File: src/rtl/radix2_div_pkg.sv
// Shared widths and FSM encoding for the radix-2 restoring divider.
package radix2_div_pkg;

  localparam int unsigned DivXlen = 64;
  localparam int unsigned DivCntW = 7;

  typedef enum logic [1:0] {
    StIdle = 2'd0,
    StCalc = 2'd1,
    StDone = 2'd2
  } div_state_e;

endpackage

File: src/rtl/radix2_div_step.sv
// One restoring-division step: shift in a dividend bit and trial-subtract the divisor.
module radix2_div_step #(
  parameter int unsigned XLEN = 64
) (
  input  logic [XLEN:0]   rem,
  input  logic            bit_in,
  input  logic [XLEN-1:0] dvs,
  output logic [XLEN:0]   rem_next,
  output logic            q_bit
);

  logic [XLEN+1:0] diff;

  // One extra bit so the sign of the trial difference is always representable.
  assign diff     = {rem, bit_in} - {2'b00, dvs};
  assign q_bit    = ~diff[XLEN+1];
  assign rem_next = q_bit ? diff[XLEN:0] : {rem[XLEN-1:0], bit_in};

endmodule

File: src/rtl/radix2_div.sv
// Iterative restoring radix-2 divider for the RV64M DIV/REM family, one quotient bit per cycle.
module radix2_div
  import radix2_div_pkg::*;
#(
  parameter int unsigned XLEN  = DivXlen,
  parameter int unsigned CNT_W = DivCntW
) (
  input  logic            clk,
  input  logic            rst,
  input  logic            flush,
  input  logic            div_valid,
  output logic            div_ready,
  input  logic            div_signed,
  input  logic            div_word,
  input  logic [XLEN-1:0] dividend,
  input  logic [XLEN-1:0] divisor,
  output logic            out_valid,
  input  logic            out_ready,
  output logic [XLEN-1:0] quotient,
  output logic [XLEN-1:0] remainder
);

  div_state_e      state;
  logic [CNT_W-1:0] cnt;
  logic [XLEN:0]   rem_q;
  logic [XLEN-1:0] quo_q;
  logic [XLEN-1:0] dvs_q;
  logic            neg_q_q;
  logic            neg_r_q;
  logic            word_q;

  logic [XLEN-1:0] a_prep, b_prep, a_mag, b_mag, a_dz_rem;
  logic            a_neg, b_neg, accept;
  logic [XLEN:0]   rem_nxt;
  logic            q_bit;
  logic [XLEN-1:0] quo_nxt, q_fix, r_fix, q_out, r_out;

  assign div_ready = (state == StIdle);
  assign out_valid = (state == StDone);
  assign accept    = div_valid & div_ready & ~flush;

  always_comb begin
    a_prep = dividend;
    b_prep = divisor;
    if (div_word) begin
      a_prep = {{(XLEN-32){div_signed & dividend[31]}}, dividend[31:0]};
      b_prep = {{(XLEN-32){div_signed & divisor[31]}}, divisor[31:0]};
    end
  end

  assign a_neg    = div_signed & a_prep[XLEN-1];
  assign b_neg    = div_signed & b_prep[XLEN-1];
  assign a_mag    = a_neg ? -a_prep : a_prep;
  assign b_mag    = b_neg ? -b_prep : b_prep;
  // W-form results are always sign-extended from bit 31, even for unsigned ops.
  assign a_dz_rem = div_word ? {{(XLEN-32){a_prep[31]}}, a_prep[31:0]} : a_prep;

  radix2_div_step #(
    .XLEN(XLEN)
  ) u_step (
    .rem     (rem_q),
    .bit_in  (quo_q[XLEN-1]),
    .dvs     (dvs_q),
    .rem_next(rem_nxt),
    .q_bit   (q_bit)
  );

  assign quo_nxt = {quo_q[XLEN-2:0], q_bit};
  assign q_fix   = neg_q_q ? -quo_nxt : quo_nxt;
  assign r_fix   = neg_r_q ? -rem_nxt[XLEN-1:0] : rem_nxt[XLEN-1:0];
  assign q_out   = word_q ? {{(XLEN-32){q_fix[31]}}, q_fix[31:0]} : q_fix;
  assign r_out   = word_q ? {{(XLEN-32){r_fix[31]}}, r_fix[31:0]} : r_fix;

  always_ff @(posedge clk or posedge rst) begin
    if (rst) begin
      state     <= StIdle;
      cnt       <= '0;
      rem_q     <= '0;
      quo_q     <= '0;
      dvs_q     <= '0;
      neg_q_q   <= 1'b0;
      neg_r_q   <= 1'b0;
      word_q    <= 1'b0;
      quotient  <= '0;
      remainder <= '0;
    end else if (flush) begin
      state <= StIdle;
      cnt   <= '0;
    end else begin
      unique case (state)
        StIdle: begin
          if (accept) begin
            cnt     <= '0;
            rem_q   <= '0;
            quo_q   <= a_mag;
            dvs_q   <= b_mag;
            neg_q_q <= a_neg ^ b_neg;
            neg_r_q <= a_neg;
            word_q  <= div_word;
            if (b_prep == '0) begin
              quotient  <= '1;
              remainder <= a_dz_rem;
              state     <= StDone;
            end else begin
              state <= StCalc;
            end
          end
        end
        StCalc: begin
          rem_q <= rem_nxt;
          quo_q <= quo_nxt;
          cnt   <= cnt + 1'b1;
          if (cnt == CNT_W'(XLEN - 1)) begin
            quotient  <= q_out;
            remainder <= r_out;
            state     <= StDone;
          end
        end
        StDone: begin
          if (out_ready) state <= StIdle;
        end
        default: state <= StIdle;
      endcase
    end
  end

endmodule

File: config.mk
export PLATFORM = asap7
export DESIGN_NAME = radix2_div
export DESIGN_NICKNAME = d
export VERILOG_FILES = /design/src/rtl/radix2_div_pkg.sv /design/src/rtl/radix2_div_step.sv /design/src/rtl/radix2_div.sv
export SDC_FILE = /design/constraint.sdc
export NUM_CORES = 1
export LEC_CHECK = 0
export BUFFER_PORTS_ARGS = -buffer_cell BUFx2_ASAP7_75t_R
export CAP_MARGIN = 20
export CELL_PAD_IN_SITES_DETAIL_PLACEMENT = 1
export CELL_PAD_IN_SITES_GLOBAL_PLACEMENT = 2
export CORE_MARGIN = 1
export CORE_UTILIZATION = 44
export CORNER = BC
export CTS_CLUSTER_DIAMETER = 40
export CTS_CLUSTER_SIZE = 20
export DETAILED_ROUTE_END_ITERATION = 8
export GPL_TIMING_DRIVEN = 0
export PLACE_DENSITY_LB_ADDON = 0.1
export SYNTH_ARGS = -nofsm -noshare
export SYNTH_HDL_FRONTEND = slang
export SYNTH_HIERARCHICAL = 1
export SYNTH_MINIMUM_KEEP_SIZE = 0
export SYNTH_SLANG_ARGS = --single-unit
export TNS_END_PERCENT = 20
File: constraint.sdc
# times in ps, capacitances in fF
create_clock -name clk -period 1088 [get_ports clk]
set_clock_uncertainty 5 [all_clocks]
set_input_delay 108.8 -clock clk [delete_from_list [all_inputs] [get_ports clk]]
set_output_delay 108.8 -clock clk [all_outputs]
set_load 1 [all_outputs]
File: asap7_excerpts/config.mk
# Some lines of asap7/config.mk
# The design's config.mk overrides what is set with ?=.
export DONT_USE_CELLS          = *x1p*_ASAP7* *xp*_ASAP7*
export DONT_USE_CELLS          += SDF* ICG*
export IO_PLACER_H             ?= M4
export IO_PLACER_V             ?= M5
export MIN_ROUTING_LAYER       ?= M2
export MIN_CLK_ROUTING_LAYER   ?= M4
export MAX_ROUTING_LAYER       ?= M7
File: asap7_excerpts/tech.lef
# Some lines of asap7/lef/asap7_tech_1x_201209.lef
LAYER M2
  TYPE ROUTING ;
  DIRECTION HORIZONTAL ;
  WIDTH 0.018 ;
  PITCH 0.045 0.036 ;
END M2
LAYER M3
  TYPE ROUTING ;
  DIRECTION VERTICAL ;
  PITCH 0.036 ;
  WIDTH 0.018 ;
END M3
LAYER M4
  TYPE ROUTING ;
  DIRECTION HORIZONTAL ;
  PITCH 0.048 ;
  WIDTH 0.024 ;
END M4
LAYER M5
  TYPE ROUTING ;
  DIRECTION VERTICAL ;
  PITCH 0.048 ;
  WIDTH 0.024 ;
END M5
LAYER M6
  TYPE ROUTING ;
  DIRECTION HORIZONTAL ;
  PITCH 0.064 ;
  WIDTH 0.032 ;
END M6
LAYER M7
  TYPE ROUTING ;
  DIRECTION VERTICAL ;
  PITCH 0.064 ;
  WIDTH 0.032 ;
  TYPE ROUTING ;
  DIRECTION VERTICAL ;
END M7
# Some lines of asap7/lef/asap7sc7p5t_28_R_1x_220121a.lef
SITE asap7sc7p5t
  CLASS CORE ;
  SIZE 0.054 BY 0.270 ;
END asap7sc7p5t
File: asap7_excerpts/setRC.tcl
# Some lines of asap7/setRC.tcl
# kohm/um and fF/um, for estimates until the routed wires are extracted.
set_layer_rc -layer M2 -resistance 4.62311E-02 -capacitance 1.84542E-01
set_layer_rc -layer M3 -resistance 3.63251E-02 -capacitance 1.53955E-01
set_layer_rc -layer M4 -resistance 2.03083E-02 -capacitance 1.89434E-01
set_layer_rc -layer M5 -resistance 1.93005E-02 -capacitance 1.71593E-01
set_layer_rc -layer M6 -resistance 1.18619E-02 -capacitance 1.76146E-01
set_layer_rc -layer M7 -resistance 1.25311E-02 -capacitance 1.47030E-01
set_wire_rc -signal -resistance 3.23151E-02 -capacitance 1.73323E-01
set_wire_rc -clock -resistance 5.13971E-02 -capacitance 1.44549E-01
File: asap7_excerpts/cells.lib
/* Parts of the Liberty data used for synthesis and timing (excerpt, values as in the source).
   Cells: for some kinds of gate, the type with the most total area after synthesis of run 1. Some
   cells of the worst setup path after layout of run 1 are included. Delay tables are given for some
   arcs of that path, cut to the rows and columns near its slews and loads. Of an arc's conditions,
   only those that set its delay on the path are kept. Further tables are examples, with their first
   few index points only. All files have the units and conditions of the first. Other cells,
   attributes and tables are omitted. */
/* asap7/lib/NLDM/asap7sc7p5t_AO_RVT_FF_nldm_211120.lib.gz */
library (asap7sc7p5t_AO_RVT_FF_nldm_211120) {
  delay_model : table_lookup;
  capacitive_load_unit (1,ff);
  leakage_power_unit : "1pW";
  time_unit : "1ps";
  voltage_unit : "1V";
  input_threshold_pct_fall : 50;
  input_threshold_pct_rise : 50;
  nom_temperature : 0;
  nom_voltage : 0.77;
  output_threshold_pct_fall : 50;
  output_threshold_pct_rise : 50;
  slew_lower_threshold_pct_fall : 10;
  slew_lower_threshold_pct_rise : 10;
  slew_upper_threshold_pct_fall : 90;
  slew_upper_threshold_pct_rise : 90;
  operating_conditions (PVT_0P77V_0C) {
    process : 1;
    temperature : 0;
    voltage : 0.77;
  }
  lu_table_template (delay_template_7x7_x1) {
    variable_1 : input_net_transition;
    variable_2 : total_output_net_capacitance;
  }
  cell (AO21x1_ASAP7_75t_R) {
    area : 0.08748;
    leakage_power () {
      value : 82.0151;
    }
    pin (Y) {
      direction : output;
      function : "(A1 * A2) + (B)";
      max_capacitance : 46.08;
      timing () {
        related_pin : "A2";
        timing_sense : positive_unate;
        timing_type : combinational;
        cell_rise (delay_template_7x7_x1) {
          index_1 ("5, 10, 20");
          index_2 ("1.44, 2.88, 5.76");
          values ( \
            "14.6609, 18.7278, 26.4243", \
            "16.0403, 20.1113, 27.8128", \
            "18.2661, 22.3658, 30.0145" \
          );
        }
      }
    }
    pin (A1) {
      direction : input;
      capacitance : 0.620008;
    }
    pin (A2) {
      direction : input;
      capacitance : 0.634173;
    }
    pin (B) {
      direction : input;
      capacitance : 0.634463;
    }
  }
}
/* asap7/lib/NLDM/asap7sc7p5t_OA_RVT_FF_nldm_211120.lib.gz */
library (asap7sc7p5t_OA_RVT_FF_nldm_211120) {
  cell (OA21x2_ASAP7_75t_R) {
    area : 0.10206;
    leakage_power () {
      value : 118.393;
    }
    pin (Y) {
      direction : output;
      function : "(A1 * B) + (A2 * B)";
      max_capacitance : 92.16;
    }
    pin (A1) {
      direction : input;
      capacitance : 0.618357;
    }
    pin (A2) {
      direction : input;
      capacitance : 0.64849;
    }
    pin (B) {
      direction : input;
      capacitance : 0.636321;
    }
  }
}
/* asap7/lib/NLDM/asap7sc7p5t_SIMPLE_RVT_FF_nldm_211120.lib.gz */
library (asap7sc7p5t_SIMPLE_RVT_FF_nldm_250407) {
  lu_table_template (delay_template_7x7) {
    variable_1 : input_net_transition;
    variable_2 : total_output_net_capacitance;
  }
  cell (AND4x1_ASAP7_75t_R) {
    area : 0.10206;
    pin (Y) {
      direction : output;
      function : "(A * B * C * D)";
      max_capacitance : 46.08;
      timing () {
        related_pin : "B";
        timing_sense : positive_unate;
        timing_type : combinational;
        cell_fall (delay_template_7x7) {
          index_1 ("10, 20");
          index_2 ("0.72, 1.44");
          values ( \
            "12.6618, 14.5908", \
            "15.3836, 17.3641" \
          );
        }
      }
    }
    pin (A) {
      direction : input;
      capacitance : 0.65759;
    }
    pin (B) {
      direction : input;
      capacitance : 0.613859;
    }
    pin (C) {
      direction : input;
      capacitance : 0.612111;
    }
    pin (D) {
      direction : input;
      capacitance : 0.630056;
    }
  }
  cell (MAJx2_ASAP7_75t_R) {
    area : 0.13122;
    pin (Y) {
      direction : output;
      function : "(A * B) + (A * C) + (B * C)";
      max_capacitance : 92.16;
      timing () {
        related_pin : "C";
        timing_sense : positive_unate;
        timing_type : combinational;
        when : "(A * !B)";
        cell_rise (delay_template_7x7) {
          index_1 ("40, 80");
          index_2 ("1.44, 2.88, 5.76");
          values ( \
            "23.0946, 25.7364, 30.2163", \
            "27.2113, 29.942, 34.5037" \
          );
        }
      }
    }
    pin (A) {
      direction : input;
      capacitance : 0.660089;
    }
    pin (B) {
      direction : input;
      capacitance : 1.2507;
    }
    pin (C) {
      direction : input;
      capacitance : 1.07706;
    }
  }
  cell (OR2x2_ASAP7_75t_R) {
    area : 0.08748;
    pin (Y) {
      direction : output;
      function : "(A) + (B)";
      max_capacitance : 92.16;
      timing () {
        related_pin : "B";
        timing_sense : positive_unate;
        timing_type : combinational;
        cell_rise (delay_template_7x7) {
          index_1 ("10, 20, 40");
          index_2 ("2.88, 5.76");
          values ( \
            "17.3886, 21.5341", \
            "20.1622, 24.3099", \
            "24.0893, 28.3038" \
          );
        }
      }
    }
    pin (A) {
      direction : input;
      capacitance : 0.574119;
    }
    pin (B) {
      direction : input;
      capacitance : 0.572042;
    }
  }
  cell (XNOR2x2_ASAP7_75t_R) {
    area : 0.16038;
    cell_leakage_power : 154.365;
    leakage_power () {
      value : 154.365;
    }
    pin (Y) {
      direction : output;
      function : "(A * B) + (!A * !B)";
      max_capacitance : 92.16;
    }
    pin (A) {
      direction : input;
      capacitance : 1.08224;
    }
    pin (B) {
      direction : input;
      capacitance : 1.01434;
    }
  }
}
/* asap7/lib/NLDM/asap7sc7p5t_SEQ_RVT_FF_nldm_220123.lib */
library (asap7sc7p5t_SEQ_RVT_FF_nldm_220123) {
  power_lut_template (passive_power_template_7x1) {
    variable_1 : input_transition_time;
  }
  cell (DFFASRHQNx1_ASAP7_75t_R) {
    area : 0.37908;
    leakage_power () {
      value : 190.671;
    }
    pin (QN) {
      direction : output;
      function : "IQN";
      max_capacitance : 46.08;
    }
    pin (CLK) {
      direction : input;
      capacitance : 0.503152;
      internal_power () {
        when : "(!D * !RESETN * !SETN * !QN)";
        rise_power (passive_power_template_7x1) {
          index_1 ("5, 10");
          values ( \
            "0.3345, 0.32966" \
          );
        }
      }
    }
    pin (D) {
      direction : input;
      capacitance : 0.623429;
    }
    pin (RESETN) {
      direction : input;
      capacitance : 0.802909;
    }
    pin (SETN) {
      direction : input;
      capacitance : 1.16446;
    }
    ff (IQN,IQNN) {
      clear : "!SETN";
      clocked_on : "CLK";
      next_state : "!D";
      preset : "!RESETN";
    }
  }
}
After elaboration in Yosys (flattened, before gate mapping)
Index checks and enable logic that the tools add are counted.
Widths: inputs -> output; s select.
{"block": "classes", "n_addsub": 6, "n_eq_ne": 9, "n_mux": 31, "bitwise_logic": 9, "reduce_logical": 9}
{"cell": "$mux 64", "count": 16}
{"cell": "$pmux 64 s2", "count": 3}
{"cell": "$neg 64->64", "count": 4}
{"cell": "$mux 65", "count": 2}
{"cell": "$pmux 65 s2", "count": 1}
{"cell": "$sub 66x64->66", "count": 1}
{"cell": "$logic_not 64->1", "count": 1}
{"cell": "$mux 7", "count": 2}
{"cell": "$pmux 7 s2", "count": 1}
{"cell": "$mux 2", "count": 5}
{"cell": "$reduce_and 3->1", "count": 3}
{"cell": "$add 7x1->7 const B", "count": 1}
{"cell": "$eq 7x6->1 const B", "count": 1}
{"cell": "$and 1x1->1", "count": 6}
{"cell": "$ne 3x2->1 const B", "count": 2}
{"cell": "$pmux 2 s3", "count": 1}
{"cell": "$reduce_and 5->1", "count": 1}
{"cell": "$ne 2x1->1 const B", "count": 2}
{"cell": "$ne 3x3->1 const B", "count": 1}
{"cell": "$reduce_bool 3->1", "count": 1}
{"cell": "$eq 2x1->1 const B", "count": 1}
{"cell": "$eq 2x2->1 const B", "count": 1}
{"cell": "$logic_not 2->1", "count": 1}
{"cell": "$ne 2x2->1 const B", "count": 1}
{"cell": "4 further kinds", "count": 5}
{"block": "word_totals", "register_bits": 333, "input_bits": 135, "out_inout_bits": 130, "word_cells": 74}

Longest topological paths before layout
Gate-level depths: netlist of run 1.
{"block": "depth", "word_depth": 7, "depth_mapped": 26, "ltp_nobuf": 21}

Modules after synthesis
The synthesis of run 1 kept the hierarchy.
{"mod": "radix2_div", "n_inst": 1, "cells_per_inst": 2699, "area_each_um2": 358.245, "seq_area_each_um2": 126.234}
{"mod": "radix2_div_step", "n_inst": 1, "cells_per_inst": 992, "area_each_um2": 106.507, "seq_area_each_um2": 0.000}

Worst setup path after synthesis of run 1
No wires, ideal clock.
{"block": "synth_path", "path_kind": "register to register", "start": "register quo_q[63]", "end": "register remainder[35]", "setup_time_ps": 15.2, "arrival_ps": 550.9, "required_time_ps": 1067.8, "setup_slack_ps": 516.9, "stages_incl_launch_ff": 25, "path_buffers": 4, "period_less_slack_ps": 571.1, "cell_sequence": "DFFASRHQNx1 INVx1 NOR2x1 FAx1 MAJx2 OA21x2 OR2x2 AO21x1 AO211x2 AND3x2 NOR3x1 OR4x1 BUFx3 BUFx3 OR2x2 XNOR2x1 OR3x1 OR5x1 OR4x1 AND4x1 BUFx2 BUFx2 AO21x1 OA211x2 AOI21x1"}
{"block": "synth_between", "elab_chain_cells": 7}
{"item": "from (decl)", "line_no": "radix2_div.sv:26", "text": "logic [XLEN-1:0] quo_q;"}
{"item": "from (signal assigned)", "line_no": "radix2_div.sv:95", "text": "quo_q <= a_mag;"}
{"item": "from (signal assigned)", "line_no": "radix2_div.sv:111", "text": "quo_q <= quo_nxt;"}
{"item": "$sub 66x64->66", "line_no": "radix2_div_step.sv:15", "text": "assign diff = {rem, bit_in} - {2'b00, dvs};"}
{"item": "$mux 65", "line_no": "radix2_div_step.sv:17", "text": "assign rem_next = q_bit ? diff[XLEN:0] : {rem[XLEN-1:0], bit_in};"}
{"item": "named net rem_nxt[22]", "line_no": "radix2_div.sv:34", "text": "logic [XLEN:0] rem_nxt;"}
{"item": "$neg 64->64", "line_no": "radix2_div.sv:70", "text": "assign r_fix = neg_r_q ? -rem_nxt[XLEN-1:0] : rem_nxt[XLEN-1:0];"}
{"item": "$mux 64", "line_no": "radix2_div.sv:70"}
{"item": "$mux 64", "line_no": "radix2_div.sv:72", "text": "assign r_out = word_q ? {{(XLEN-32){r_fix[31]}}, r_fix[31:0]} : r_fix;"}
{"item": "$mux 64", "line_no": "radix2_div.sv:113", "text": "if (cnt == CNT_W'(XLEN - 1)) begin"}
{"item": "$pmux 64 s2", "line_no": "radix2_div.sv:90", "text": "unique case (state)"}
{"item": "to (signal assigned)", "line_no": "radix2_div.sv:102", "text": "remainder <= a_dz_rem;"}
{"item": "to (signal assigned)", "line_no": "radix2_div.sv:115", "text": "remainder <= r_out;"}
{"item": "to (decl)", "line_no": "radix2_div.sv:20", "text": "output logic [XLEN-1:0] remainder"}
The timed path passes the listed nets, and every way through them passes these cells. The select of a mux whose other input is x is not followed.
A chain may end at the register's enable or synchronous reset.

Worst setup path after layout of run 1
Ends and elaborated chain as after synthesis.

Use of the excerpt's cells after synthesis of run 1
{"cell_type": "DFFASRHQNx1", "count": 333, "area_um2": 126.234}
{"cell_type": "XNOR2x2", "count": 262, "area_um2": 42.020}
{"cell_type": "AO21x1", "count": 389, "area_um2": 34.030}
{"cell_type": "OA21x2", "count": 221, "area_um2": 22.555}
{"cell_type": "OR2x2", "count": 155, "area_um2": 13.559}
{"cell_type": "MAJx2", "count": 65, "area_um2": 8.529}
{"cell_type": "AND4x1", "count": 56, "area_um2": 5.715}
{"cell_type": "other types (37)", "count": 2210, "area_um2": 212.110}
{"cell_type": "all cells", "count": 3691, "area_um2": 464.752}

Worst setup path after layout of run 1, arc by arc
With extracted wires. A load is pins plus wire; the timer also models wire resistance, so a delay can differ from the table's value at that load.
{"block": "layout_launch", "path_kind": "register to register", "launch_clk_at_ps": 74.3}
{"cell_type": "DFFASRHQNx1", "arc": "CLK->QN", "edges": "rise->fall", "input_wire_delay_ps": 0.0, "input_transition_ps": 13.8, "fanout": 2, "output_load_fF": 3.90, "arc_delay_ps": 52.5}
{"cell_type": "INVx1", "arc": "A->Y", "edges": "fall->rise", "input_wire_delay_ps": 0.7, "input_transition_ps": 33.2, "fanout": 4, "output_load_fF": 4.96, "arc_delay_ps": 25.2}
{"cell_type": "NOR2x1", "arc": "A->Y", "edges": "rise->fall", "input_wire_delay_ps": 1.3, "input_transition_ps": 37.9, "fanout": 1, "output_load_fF": 1.76, "arc_delay_ps": 17.5}
{"cell_type": "FAx1", "arc": "CI->CON", "edges": "fall->rise", "input_wire_delay_ps": 0.2, "input_transition_ps": 19.5, "fanout": 2, "output_load_fF": 2.54, "arc_delay_ps": 27.5}
{"cell_type": "MAJx2", "arc": "C->Y", "edges": "rise->rise", "input_wire_delay_ps": 0.2, "input_transition_ps": 44.6, "fanout": 2, "output_load_fF": 2.30, "arc_delay_ps": 25.1}
{"cell_type": "OA21x2", "arc": "A2->Y", "edges": "rise->rise", "input_wire_delay_ps": 0.1, "input_transition_ps": 12.3, "fanout": 2, "output_load_fF": 2.01, "arc_delay_ps": 18.1}
{"cell_type": "OR2x2", "arc": "B->Y", "edges": "rise->rise", "input_wire_delay_ps": 0.4, "input_transition_ps": 10.7, "fanout": 4, "output_load_fF": 4.21, "arc_delay_ps": 19.1}
{"cell_type": "AO21x1", "arc": "A2->Y", "edges": "rise->rise", "input_wire_delay_ps": 1.0, "input_transition_ps": 16.8, "fanout": 2, "output_load_fF": 2.12, "arc_delay_ps": 19.3}
{"cell_type": "AO211x2", "arc": "A1->Y", "edges": "rise->rise", "input_wire_delay_ps": 0.4, "input_transition_ps": 16.3, "fanout": 3, "output_load_fF": 4.08, "arc_delay_ps": 27.8}
{"cell_type": "AND3x2", "arc": "A->Y", "edges": "rise->rise", "input_wire_delay_ps": 1.5, "input_transition_ps": 18.8, "fanout": 4, "output_load_fF": 6.96, "arc_delay_ps": 31.4}
{"cell_type": "OA211x2", "arc": "A1->Y", "edges": "rise->rise", "input_wire_delay_ps": 3.8, "input_transition_ps": 31.0, "fanout": 1, "output_load_fF": 0.74, "arc_delay_ps": 24.6}
{"cell_type": "OR4x1", "arc": "C->Y", "edges": "rise->rise", "input_wire_delay_ps": 0.1, "input_transition_ps": 8.4, "fanout": 2, "output_load_fF": 1.66, "arc_delay_ps": 14.7}
{"cell_type": "BUFx3", "arc": "A->Y", "edges": "rise->rise", "input_wire_delay_ps": 0.1, "input_transition_ps": 12.7, "fanout": 10, "output_load_fF": 11.35, "arc_delay_ps": 20.0}
{"cell_type": "BUFx6f", "arc": "A->Y", "edges": "rise->rise", "input_wire_delay_ps": 7.1, "input_transition_ps": 35.5, "fanout": 10, "output_load_fF": 14.14, "arc_delay_ps": 21.4}
{"cell_type": "INVx2", "arc": "A->Y", "edges": "rise->fall", "input_wire_delay_ps": 2.5, "input_transition_ps": 21.1, "fanout": 6, "output_load_fF": 9.81, "arc_delay_ps": 17.8}
{"cell_type": "AO21x1", "arc": "A2->Y", "edges": "fall->fall", "input_wire_delay_ps": 0.4, "input_transition_ps": 30.6, "fanout": 5, "output_load_fF": 4.71, "arc_delay_ps": 29.7}
{"cell_type": "OR4x1", "arc": "A->Y", "edges": "fall->fall", "input_wire_delay_ps": 0.3, "input_transition_ps": 27.8, "fanout": 5, "output_load_fF": 5.06, "arc_delay_ps": 40.6}
{"cell_type": "OR3x1", "arc": "B->Y", "edges": "fall->fall", "input_wire_delay_ps": 0.7, "input_transition_ps": 33.2, "fanout": 3, "output_load_fF": 3.98, "arc_delay_ps": 34.1}
{"cell_type": "OR4x1", "arc": "B->Y", "edges": "fall->fall", "input_wire_delay_ps": 1.2, "input_transition_ps": 26.4, "fanout": 2, "output_load_fF": 1.55, "arc_delay_ps": 31.3}
{"cell_type": "AND4x1", "arc": "B->Y", "edges": "fall->fall", "input_wire_delay_ps": 0.1, "input_transition_ps": 14.6, "fanout": 1, "output_load_fF": 0.61, "arc_delay_ps": 13.6}
{"cell_type": "BUFx2", "arc": "A->Y", "edges": "fall->fall", "input_wire_delay_ps": 0.0, "input_transition_ps": 6.2, "fanout": 9, "output_load_fF": 9.25, "arc_delay_ps": 21.2}
{"cell_type": "BUFx2", "arc": "A->Y", "edges": "fall->fall", "input_wire_delay_ps": 3.7, "input_transition_ps": 31.3, "fanout": 10, "output_load_fF": 10.88, "arc_delay_ps": 32.1}
{"cell_type": "AO21x1", "arc": "B->Y", "edges": "fall->fall", "input_wire_delay_ps": 2.1, "input_transition_ps": 33.2, "fanout": 1, "output_load_fF": 1.57, "arc_delay_ps": 22.8}
{"cell_type": "OA211x2", "arc": "B->Y", "edges": "fall->fall", "input_wire_delay_ps": 0.3, "input_transition_ps": 11.9, "fanout": 1, "output_load_fF": 2.77, "arc_delay_ps": 30.1}
{"cell_type": "AOI21x1", "arc": "B->Y", "edges": "fall->rise", "input_wire_delay_ps": 0.8, "input_transition_ps": 15.2, "fanout": 1, "output_load_fF": 0.80, "arc_delay_ps": 10.5}
{"block": "layout_capture", "arrival_ps": 731.4, "required_time_ps": 1138.5, "setup_slack_ps": 407.2}

==> flow_metrics.env, run 1 <==
export IMPL_synth_cell_types=44
export IMPL_seq_area_frac_synth_pct=27.16
export IMPL_max_freq_ghz=1.469
export IMPL_grt_max_degree=56
export IMPL_cp_cell_sequence="INVx1, NOR2x1, FAx1, MAJx2, OA21x2, OR2x2, AO21x1, AO211x2, AND3x2, OA211x2, OR4x1, BUFx3, BUFx6f, INVx2, AO21x1, OR4x1, OR3x1, OR4x1, AND4x1, BUFx2, BUFx2, AO21x1, OA211x2, AOI21x1"
export IMPL_hold_depth=1
export IMPL_fill_cells=7512
export IMPL_initial_core_util_pct=44.20
export IMPL_clock_sinks=333
export IMPL_startpoint_type="register"
export IMPL_m4_length_mm=1.127
export IMPL_clk_latency_ps=76
export IMPL_arrival_ps=731
export IMPL_final_antenna_net_count=0
export IMPL_num_vias=37910
export IMPL_max_vdd_ir_drop_mv=3.190
export IMPL_setup_viol=0
export IMPL_cts_buffer_depth=3
export IMPL_dr_pass1_iters=5
export IMPL_max_stage_delay_ps=53
export IMPL_core_sq_um=1052
export IMPL_slowest_stage="DFFASRHQNx1"
export IMPL_grt_pass1_vias=33740
export IMPL_power_leakage_nw=338.7
export IMPL_critical_path_class="register to register"
export IMPL_die_h_um=34.50
export IMPL_wl_per_cell_um=3.262
export IMPL_hp_start="quotient[56]"
export IMPL_drive_above_1_share_pct=40.38
export IMPL_drt_iter0_drc=803
export IMPL_layout_setup_ws_ps=407.2
export IMPL_final_hold_viol_count=0
export IMPL_fp_dieW_um=34.50
export IMPL_critPathMaxFanout=10
export IMPL_worstRegToRegCells=24
export IMPL_hp_class="register to register"
export IMPL_wl_mm=15.06
export IMPL_gr_usage_all_layers_pct=14.67
export IMPL_ios=265
export IMPL_async_flop_share_pct=100.0
export IMPL_ctsHoldBuffers=0
export IMPL_vias_per_cell=8.214
export IMPL_cts_resized=0
export IMPL_synth_flop_cell="DFFASRHQNx1"
export IMPL_grt_setup_unrepaired="false"
export IMPL_postSynthAreaPerCell_sq_um=0.1259
export IMPL_remaining_drc_errors=0
export IMPL_outcome="finished clean"
export IMPL_pwr_share_clk_pct=13.3
export IMPL_drv_cap=0
export IMPL_m2Wirelength_mm=5.571
export IMPL_r2r_end="remainder[35]"
export IMPL_p_switching_mw=0.9866
export IMPL_power_density_nw_per_um2=4823
export IMPL_whs_endpoint="quotient[56]"
export IMPL_highest_layer="M7"
export IMPL_final_max_slew_viol_count=0
export IMPL_htree_levels=1
export IMPL_diodes=0
export IMPL_p_int_mw=1.500
export IMPL_seq_power_share_pct=31.5
export IMPL_crit_path_end_kind="register"
export IMPL_ys_warn_count=33
export IMPL_multi_input_area_sq_um=302.4
export IMPL_tritoncts="built"
export IMPL_worst_pin_slew_ps=128.3
export IMPL_fin_setup_tns_ps=0
export IMPL_synthCells=3691
export IMPL_row_count=120
export IMPL_post_cts_repair_setup_buffers=0
export IMPL_layout_nets=4450
export IMPL_rrSetupSlack_ps=407
export IMPL_combPwrFrac_pct=55.2
export IMPL_cts_made_buffers=20
export IMPL_swShare_pct=39.67
export IMPL_wl_m3_mm=7.791
export IMPL_grt_overflow=0
export IMPL_seqCellArea_sq_um=126.2
export IMPL_synth_seq_cells=333
export IMPL_portBuffers=263
export IMPL_clk_pin_slew_ps=14
export IMPL_gp_congestion=0.6744
export IMPL_die_area_sq_um=1190
export IMPL_reg2reg_from="quo_q[63]"
export IMPL_dp_slack_ps=421.6
export IMPL_slew_headroom_pct=59.92
export IMPL_cts_root_buf="BUFx8"
export IMPL_period_minus_slack_ps=680.8
export IMPL_synth_area_sq_um=464.8
export IMPL_period_share_pct=62.57
export IMPL_grt_pass1_wl_mm=21.30
export IMPL_area_growth_syn_to_layout_pct=10.94
export IMPL_crit_required_ps=1139
export IMPL_dp_hpwl_mm=12.63
==> Yosys cell counts (75+ instances only) <==
cell type / number / area [sq um]
OR2x2: 155 / 13.56
XNOR2x2: 262 / 42.02
AND2x2: 255 / 22.31
NAND2x1: 152 / 13.30
OR4x1: 96 / 9.798
NOR2x1: 75 / 6.561
DFFASRHQNx1: 333 / 126.2
BUFx2: 214 / 15.60
OR3x1: 168 / 14.70
OA211x2: 106 / 12.36
AOI21x1: 121 / 14.11
AND3x1: 117 / 10.24
AO21x1: 389 / 34.03
INVx1: 403 / 17.63
XOR2x2: 88 / 14.11
OA21x2: 221 / 22.56
==> power groups by stage <==
stage | registers, mW | logic [mW] | clock network [mW]
after floorplan | 0.783 | 1.09 | 0
after global placement | 0.811 | 1.36 | 0
after detailed placement | 0.793 | 1.37 | 0
after CTS | 0.783 | 1.37 | 0.335
after global routing | 0.792 | 1.43 | 0.348
final | 0.782 | 1.37 | 0.331
==> kinds of logic after synthesis <==
logic type | after synthesis | synth area share (%)
other cells | 1 | 0.009411
compound gates | 1115 | 26.99
xor+xnor | 392 | 13.66
simple gates | 1144 | 22.55
fa+ha+maj | 66 | 1.879
flops | 333 | 27.16
buf+inv | 640 | 7.758
==> final cells by class <==
type / count / area share [%]
Tap cell: 301 / 1.702
Multi-Input combinational cell: 2717 / 58.66
Inverter: 404 / 3.436
Tie cell: 333 / 2.825
Clock buffer: 21 / 1.222
Clock inverter: 1 / 0.01980
Sequential cell: 333 / 24.48
Timing Repair Buffer: 269 / 4.092
Buffer: 236 / 3.563
==> routing by layer <==
| layer | global-route usage [%] | vias to the layer above |
|---|---|---|
| M1 | - | 13690 |
| M2 | 32.51 | 21820 |
| M3 | 32.44 | 2065 |
| M4 | 2.494 | 324 |
| M5 | 3.532 | 3 |
| M6 | 0 | 3 |
| M7 | 0 | - |
==> critical path: cells and delay by family, from the launching register on <==
kind / cells / cell delay [ps]
flip-flops: 1 / 53
AND/OR/NAND/NOR: 8 / 202
adder cells (fa/ha/maj): 2 / 53
buffers and inverters: 6 / 138
AO/OA/AOI/OAI: 8 / 183
==> worst max-delay path by stage <==
stage	startpoint	endpoint	slack, ps
2_1_floorplan	rst	cnt[0]	337
3_3_place_gp	rst	dvs_q[60]	78
3_5_place_dp	quo_q[63]	remainder[35]	422
4_1_cts	quo_q[63]	remainder[35]	411
5_1_grt	quo_q[63]	remainder[35]	391
6_report	quo_q[63]	remainder[35]	407
==> stage by stage <==
stage | total power [mW] | util [%] | cells | area, sq um | hold slack, ps
finish | 2.487 | 49.03 | 4615 | 515.6 | 33.35
global route | 2.569 | 49.03 | 4615 | 515.6 | 34.66
CTS | 2.489 | 49.03 | 4615 | 515.6 | 33.67
detailed placement | 2.162 | 48.42 | 4593 | 509.2 | 33.47
global placement | 2.168 | 48.24 | 4587 | 507.2 | 33.07
floorplan | 1.876 | - | 4023 | 479.3 | 31.87
==> layout by cell type (no fill, tap or decap), drive strengths merged, types with 155 or more instances in the layout <==
cell type  instances
INV              405
AND2             255
OR3              169
OA21             221
OR2              155
BUF              526
DFFASRHQN        333
AO21             389
TIEHI            333
XNOR2            304
==> flip-flops by register name, summed over array words and instances (netlist names) <==
name,cells
cnt,7
word_q,1
quo_q,64
state,2
neg_q_q,1
neg_r_q,1
remainder,64
rem_q,65
quotient,64
dvs_q,64
No activity file was read; power rests on OpenSTA's default activity.
==> run 2: changes to the inputs <==
--- a/config.mk
+++ b/config.mk
@@ -5,12 +5,13 @@
 export SDC_FILE = /design/constraint.sdc
 export NUM_CORES = 1
 export LEC_CHECK = 0
+export ABC_AREA = 1
 export BUFFER_PORTS_ARGS = -buffer_cell BUFx2_ASAP7_75t_R
 export CAP_MARGIN = 20
 export CELL_PAD_IN_SITES_DETAIL_PLACEMENT = 1
 export CELL_PAD_IN_SITES_GLOBAL_PLACEMENT = 2
 export CORE_MARGIN = 1
-export CORE_UTILIZATION = 44
+export CORE_UTILIZATION = 36
 export CORNER = BC
 export CTS_CLUSTER_DIAMETER = 40
 export CTS_CLUSTER_SIZE = 20
==> constraint.sdc (replaced) <==
# times in ps, capacitances in fF
create_clock -name clk -period 620 [get_ports clk]
set_clock_uncertainty 5 [all_clocks]
set_input_delay 62 -clock clk [delete_from_list [all_inputs] [get_ports clk]]
set_output_delay 62 -clock clk [all_outputs]
set_load 1 [all_outputs]
==> run 2 against run 1 <==
Compared with the run above:
- register-to-register slack got worse by 380 ps
- via count is 10% higher
- core utilization decreased by 9.1 points
- setup slack got worse by 380 ps
- fmax up 15%
- wire length increased by 17%
- final area up 16%
==> flow_metrics.env, run 2 <==
export IMPL_outcome="finished clean"
export IMPL_placed_area_sq_um=589.4
export IMPL_multi_input_area_sq_um=367.9
export IMPL_seq_area_frac_synth_pct=23.20
export IMPL_grt_setup_unrepaired="false"
export IMPL_tritoncts="built"
export IMPL_gp_congestion=0.6121
export IMPL_drive_above_1_share_pct=20.66
export IMPL_seq_power_share_pct=22.0
export IMPL_vias_per_cell=7.216
export IMPL_arrival_ps=646
export IMPL_yosysTopAreaCellShare_pct=23.20
export IMPL_period_minus_slack_ps=592.6
export IMPL_synth_area_leaders="DFFASRHQNx1 23%, NAND2x1 13%, OAI21x1 11%, NOR2x1 11%, AOI21x1 6.1%"
export IMPL_largest_register="rem_q"
export IMPL_crit_path_end_kind="register"
export IMPL_area_growth_syn_to_layout_pct=9.950
export IMPL_grt_pass1_wl_mm=24.95
export IMPL_largest_reg_flops=65
export IMPL_htree_levels=1
export IMPL_critPathMaxFanout=12
export IMPL_power_leakage_nw=349.6
export IMPL_max_freq_ghz=1.687
export IMPL_cts_root_buf="BUFx8"
export IMPL_grt_pass1_vias=38950
export IMPL_async_flop_share_pct=100.0
export IMPL_grt_overflow=0
export IMPL_remaining_drc_errors=0
export IMPL_ios=265
export IMPL_synthCells=4797
export IMPL_setup_viol=0
export IMPL_period_share_pct=95.58
export IMPL_layout_setup_ws_ps=27.38
export IMPL_clk_pin_slew_ps=14
export IMPL_yosys_area_top_type="DFFASRHQNx1"
export IMPL_swShare_pct=50.75
export IMPL_core_sq_um=1499
export IMPL_max_vdd_ir_drop_mv=3.641
export IMPL_synth_seq_cells=333
export IMPL_worst_pin_slew_ps=268.2
export IMPL_dp_hpwl_mm=15.29
export IMPL_synth_cell_types=45
export IMPL_layout_common_cells="813 x NAND2x1, 708 x INVx1, 680 x NOR2x1"
export IMPL_num_vias=41840
export IMPL_p_int_mw=3.110
export IMPL_layout_nets=5576
export IMPL_yosysMostFrequentCell="NAND2x1"
export IMPL_p_switching_mw=3.204
export IMPL_cts_buffer_depth=3
export IMPL_slew_headroom_pct=16.18
export IMPL_max_stage_delay_ps=43
export IMPL_fill_cells=10240
export IMPL_dr_pass1_iters=5
export IMPL_final_max_slew_viol_count=0
export IMPL_combPwrFrac_pct=68.6
export IMPL_synth_flop_cell="DFFASRHQNx1"
export IMPL_m2Wirelength_mm=6.741
export IMPL_clk_latency_ps=75
export IMPL_critical_path_class="register to register"
export IMPL_postSynthAreaPerCell_sq_um=0.1134
export IMPL_final_hold_viol_count=0
export IMPL_final_common_cell="NAND2x1"
export IMPL_grt_max_degree=84
export IMPL_portBuffers=261
export IMPL_drt_iter0_drc=441
export IMPL_wl_m3_mm=9.784
export IMPL_die_h_um=40.88
export IMPL_synth_common_cells="815 x NAND2x1, 709 x INVx1, 683 x NOR2x1"
export IMPL_startpoint_type="register"
export IMPL_fp_dieW_um=40.88
export IMPL_row_count=143
export IMPL_slowest_stage="DFFASRHQNx1"
export IMPL_drv_cap=0
export IMPL_clock_sinks=333
export IMPL_m4_length_um=771
export IMPL_crit_required_ps=673
export IMPL_wl_per_cell_um=3.037
export IMPL_wl_mm=17.61
export IMPL_diodes=0
export IMPL_hp_class="input port to register"
export IMPL_power_density_nw_per_um2=10560
export IMPL_final_antenna_net_count=0
export IMPL_die_area_sq_um=1671
export IMPL_crit_path_frequent_cell="AOI21x1"
export IMPL_seqCellArea_sq_um=126.2
export IMPL_synth_area_sq_um=544.1
export IMPL_cts_made_buffers=20
export IMPL_pwr_share_clk_pct=9.4
export IMPL_final_area_sq_um=598.2
export IMPL_initial_core_util_pct=36.30
export IMPL_dp_slack_ps=-32.41
export IMPL_ys_warn_count=33
export IMPL_gr_usage_all_layers_pct=12.48
-- run 2: metal layers --
layer / GRT usage, % / share of wire [%]
M2: 26.96 / 38
M4: 1.505 / 4.4
M7: 0 / 0
M3: 29.70 / 56
M6: 0 / 0
M5: 1.482 / 1.8
-- run 2: kinds of logic (layout without fill, tap and decap cells) --
group	Yosys count	after routing	share of synthesized area [%]
AO/OA/AOI/OAI	1309	1309	26.75
flip-flops	333	333	23.20
AND/OR/NAND/NOR	1951	1951	33.37
buffers and inverters	951	1262	9.231
other	1	333	0.008039
XOR/XNOR	248	248	7.332
adder cells (fa/ha/maj)	4	4	0.1099
-- run 2: path summary, 6_finish.rpt --
path / from / to / slack (ps) / cells past startpoint
worst min register to register: remainder[2] / remainder[2] / 33 / 1
worst max-delay path: quo_q[63] / quotient[63] / 27 / 26
max in group asynchronous: rst / dvs_q[8] / 399 / 6
worst min-delay path: divisor[0] / dvs_q[0] / 12 / 3
min in group asynchronous: rst / quotient[63] / 14 / 4
worst max register to register: quo_q[63] / quotient[63] / 27 / 26
-- run 2: repair_timing --
item | in CTS | in global routing
endpoints found under the setup margin | 58 | 58
pin swaps | 0 | 3
endpoints found under the hold margin | 29 | 0
hold buffers | 12 | 0
gates resized for setup | 3 | 7
setup buffers | 1 | 11
-- run 2: critical path: cells and delay by family (launching register included) --
family	cells	cell delay (ps)
buffers and inverters	6	136
and+or+nand+nor	8	170
DFF	1	43
adders and majority gates	1	18
AOI/OAI and AO/OA	11	175
-- run 2: area by class of cell --
cell class | count | share of cell area (%)
timing repair buffer | 289 | 3.726
clock buffer | 21 | 1.053
buffer | 229 | 3.100
tap | 358 | 1.745
tie | 333 | 2.435
multi-input combinational | 3512 | 61.50
sequential | 333 | 21.10
inverter | 722 | 5.328
clock inverter | 1 | 0.01706
-- run 2: per-stage QoR --
stage | hold WS, ps | instances | utilization, % | total power, mW | TNS, ps
3_5_place_dp | 33.42 | 5752 | 39.32 | 5.742 | -879.3
6_report | 11.89 | 5798 | 39.91 | 6.314 | 0
3_3_place_gp | 33.00 | 5748 | 39.23 | 5.729 | -695.3
2_1_floorplan | 31.86 | 5129 | - | 4.945 | 0
4_1_cts | 0.2937 | 5787 | 39.83 | 6.345 | 0
5_1_grt | 3.894 | 5798 | 39.91 | 6.564 | 0
-- run 2: power groups by stage --
| stage | combinational (mW) | clock (mW) | sequential, mW |
|---|---|---|---|
| floorplan | 3.55 | 0 | 1.39 |
| global placement | 4.31 | 0 | 1.42 |
| detailed placement | 4.33 | 0 | 1.41 |
| CTS | 4.35 | 0.605 | 1.39 |
| global route | 4.53 | 0.628 | 1.41 |
| finish | 4.33 | 0.592 | 1.39 |
==> run 3: changes to the inputs <==
--- a/config.mk
+++ b/config.mk
@@ -5,19 +5,18 @@
 export SDC_FILE = /design/constraint.sdc
 export NUM_CORES = 1
 export LEC_CHECK = 0
-export ABC_AREA = 1
 export BUFFER_PORTS_ARGS = -buffer_cell BUFx2_ASAP7_75t_R
 export CAP_MARGIN = 20
 export CELL_PAD_IN_SITES_DETAIL_PLACEMENT = 1
 export CELL_PAD_IN_SITES_GLOBAL_PLACEMENT = 2
 export CORE_MARGIN = 1
-export CORE_UTILIZATION = 36
+export CORE_UTILIZATION = 37
 export CORNER = BC
-export CTS_CLUSTER_DIAMETER = 40
 export CTS_CLUSTER_SIZE = 20
 export DETAILED_ROUTE_END_ITERATION = 8
 export GPL_TIMING_DRIVEN = 0
 export PLACE_DENSITY_LB_ADDON = 0.1
+export SETUP_SLACK_MARGIN = 5.0
 export SYNTH_ARGS = -nofsm -noshare
 export SYNTH_HDL_FRONTEND = slang
 export SYNTH_HIERARCHICAL = 1
==> run 3 against run 2 <==
Compared with the run above:
- final area shrank 12%
- fmax fell by 1.7%
- final cell count shrank 19%
- combinational power is 44% lower
- clock power grew 14%
- flip-flop and latch count is the same
- global-route usage rose by 0.71 points
- core utilization is 2.4 points higher
- register-to-register slack got worse by 10 ps
- total power fell by 29%
- wire length decreased by 9.3%
- largest cell class unchanged
- largest power group unchanged
==> flow_metrics.env, run 3 (synthesis results as in run 1) <==
export IMPL_clock_sinks=333
export IMPL_m3_usage_pct=29.53
export IMPL_core_sq_um=1241
export IMPL_drive_above_1_share_pct=41.71
export IMPL_final_hold_viol_count=0
export IMPL_portBuffers=263
export IMPL_max_freq_ghz=1.659
export IMPL_drv_cap=0
export IMPL_cp_cell_sequence="INVx2, NOR2x1, FAx1, MAJx2, OA21x2, OR2x2, AO21x1, AO211x2, AND3x4, OA211x2, OR4x2, BUFx6f, BUFx12f, AO21x1, XNOR2x1, OR4x1, OR5x2, BUFx3, OA31x2, AO21x1, XNOR2x2, OA211x2, AOI21x1"
export IMPL_finalPower_mw=4.490
export IMPL_clk_pin_slew_ps=16
export IMPL_power_leakage_nw=348.7
export IMPL_grt_pass1_vias=33630
export IMPL_clk_latency_ps=75
export IMPL_htree_levels=1
export IMPL_grt_overflow=0
export IMPL_p_int_mw=2.720
export IMPL_drt_iter0_drc=964
export IMPL_fp_dieW_um=37.44
export IMPL_path_delay_family="compound AO/OA/AOI/OAI gates"
export IMPL_combPwrFrac_pct=54.4
export IMPL_final_common_cell="BUFx2"
export IMPL_largest_register="rem_q"
export IMPL_critical_path_class="register to register"
export IMPL_area_growth_syn_to_layout_pct=12.92
export IMPL_outcome="finished clean"
export IMPL_die_h_um=37.44
export IMPL_seq_power_share_pct=30.6
export IMPL_cts_root_buf="BUFx8"
export IMPL_power_density_nw_per_um2=8555
export IMPL_grt_max_degree=85
export IMPL_diodes=0
export IMPL_row_count=130
export IMPL_gp_congestion=0.6280
export IMPL_wl_per_cell_um=3.388
export IMPL_period_minus_slack_ps=602.6
export IMPL_final_antenna_net_count=0
export IMPL_m2_usage_pct=29.68
export IMPL_remaining_drc_errors=0
export IMPL_crit_path_end_kind="register"
export IMPL_setup_viol=0
export IMPL_hold_ws_ps=8.938
export IMPL_dp_hpwl_mm=13.28
export IMPL_slowest_stage="DFFASRHQNx1"
export IMPL_num_vias=38010
export IMPL_crit_path_frequent_cell="AO21x1"
export IMPL_final_max_slew_viol_count=0
export IMPL_max_stage_delay_ps=51
export IMPL_initial_core_util_pct=37.44
export IMPL_grt_pass1_wl_mm=22.30
export IMPL_layout_common_cells="479 x BUFx2, 398 x INVx1, 387 x AO21x1"
export IMPL_period_share_pct=97.19
export IMPL_ios=265
export IMPL_max_vdd_ir_drop_mv=3.042
export IMPL_gr_usage_all_layers_pct=13.19
export IMPL_p_switching_mw=1.769
export IMPL_cts_buffer_depth=3
export IMPL_die_area_sq_um=1402
export IMPL_grt_setup_unrepaired="true"
export IMPL_layout_nets=4511
export IMPL_vias_per_cell=8.064
export IMPL_startpoint_type="register"
export IMPL_slew_headroom_pct=25.65
export IMPL_critPathMaxFanout=7
export IMPL_swShare_pct=39.40
export IMPL_dr_pass1_iters=6
export IMPL_m4_usage_pct=1.636
export IMPL_tritoncts="built"
export IMPL_largest_reg_flops=65
export IMPL_arrival_ps=655
export IMPL_cts_made_buffers=22
export IMPL_wl_mm=15.97
export IMPL_crit_required_ps=672
export IMPL_hp_class="input port to register"
export IMPL_rrSetupSlack_ps=17
export IMPL_pwr_share_clk_pct=15.0
export IMPL_gr_max_usage_layer="M2"
export IMPL_worst_pin_slew_ps=237.9
export IMPL_worst_path_buf_inv=4
-- run 3: cell types whose count changed in the layout (fill, tap and decap cells not counted), moves of 100 or more --
cell and delta:
AND2x2 +100, AO21x1 +116, AOI21x1 -164, INVx1 -310
NAND2x1 -661, NOR2x1 -605, OA21x2 +125, OAI21x1 -476
OR2x2 +139, OR3x1 +155, XNOR2x2 +183
-- run 3: power by group through the flow --
stage / registers (mW) / clock network [mW] / logic (mW)
floorplan: 1.36 / 0 / 1.92
detailed placement: 1.40 / 0 / 2.41
global placement: 1.41 / 0 / 2.40
CTS: 1.38 / 0.685 / 2.43
global route: 1.39 / 0.710 / 2.55
finish: 1.37 / 0.674 / 2.44
-- run 3: layer usage --
layer	share of wire (%)	wire length, um
M5	3.2	512
M3	52	8380
M4	5.6	901
M7	0	0
M2	39	6173
M6	0	0
-- run 3: final timing paths --
path / cells past startpoint / end / start
max: 23 / remainder[55] / quo_q[63]
min: 3 / state[1] / out_ready
max reg2reg: 23 / remainder[55] / quo_q[63]
min reg2reg: 1 / quotient[45] / quotient[45]
max in group asynchronous: 6 / dvs_q[59] / rst
min in group asynchronous: 4 / quotient[5] / rst
-- run 3: final cells by class --
| class | count | area (sq um) |
|---|---|---|
| clock inverter | 6 | 0.9914 |
| timing repair buffer | 329 | 26.00 |
| multi-input combinational | 2718 | 302.9 |
| tie | 333 | 14.57 |
| inverter | 404 | 17.82 |
| buffer | 234 | 19.01 |
| clock buffer | 30 | 7.815 |
| sequential | 333 | 126.2 |
| tap | 326 | 9.506 |
| fill | 8244 | 716.7 |
-- run 3: worst register-to-register path: stages, from the launching register on --
cell and delay [ps]:
DFFASRHQNx1 51, INVx2 12, NOR2x1 12, FAx1 19, MAJx2 26, OA21x2 19, OR2x2 21, AO21x1 20
AO211x2 22, AND3x4 22, OA211x2 26, OR4x2 37, BUFx6f 17, BUFx12f 31, AO21x1 29, XNOR2x1 21
OR4x1 31, OR5x2 49, BUFx3 21, OA31x2 21, AO21x1 19, XNOR2x2 20, OA211x2 25, AOI21x1 10
-- run 3: metrics by stage --
stage | instances | area [sq um] | setup TNS [ps] | worst slack (ps) | util, %
final | 4713 | 524.8 | 0 | 17.40 | 42.27
after global routing | 4713 | 524.8 | 0 | 0.1434 | 42.27
after CTS | 4684 | 521.8 | 0 | 5.027 | 42.03
after detailed placement | 4616 | 509.3 | -1412 | -47.91 | 41.02
after global placement | 4612 | 508.0 | -1477 | -49.12 | 40.92
after floorplan | 4023 | 479.3 | 0 | 48.88 | -
-- run 3: timing repair --
action	CTS	global route
gates cloned	2	2
pin swaps	19	28
endpoints found under the hold margin	35	0
hold buffers	5	0
setup buffers	26	28
gates resized for setup	31	15
endpoints found under the setup margin	74	65
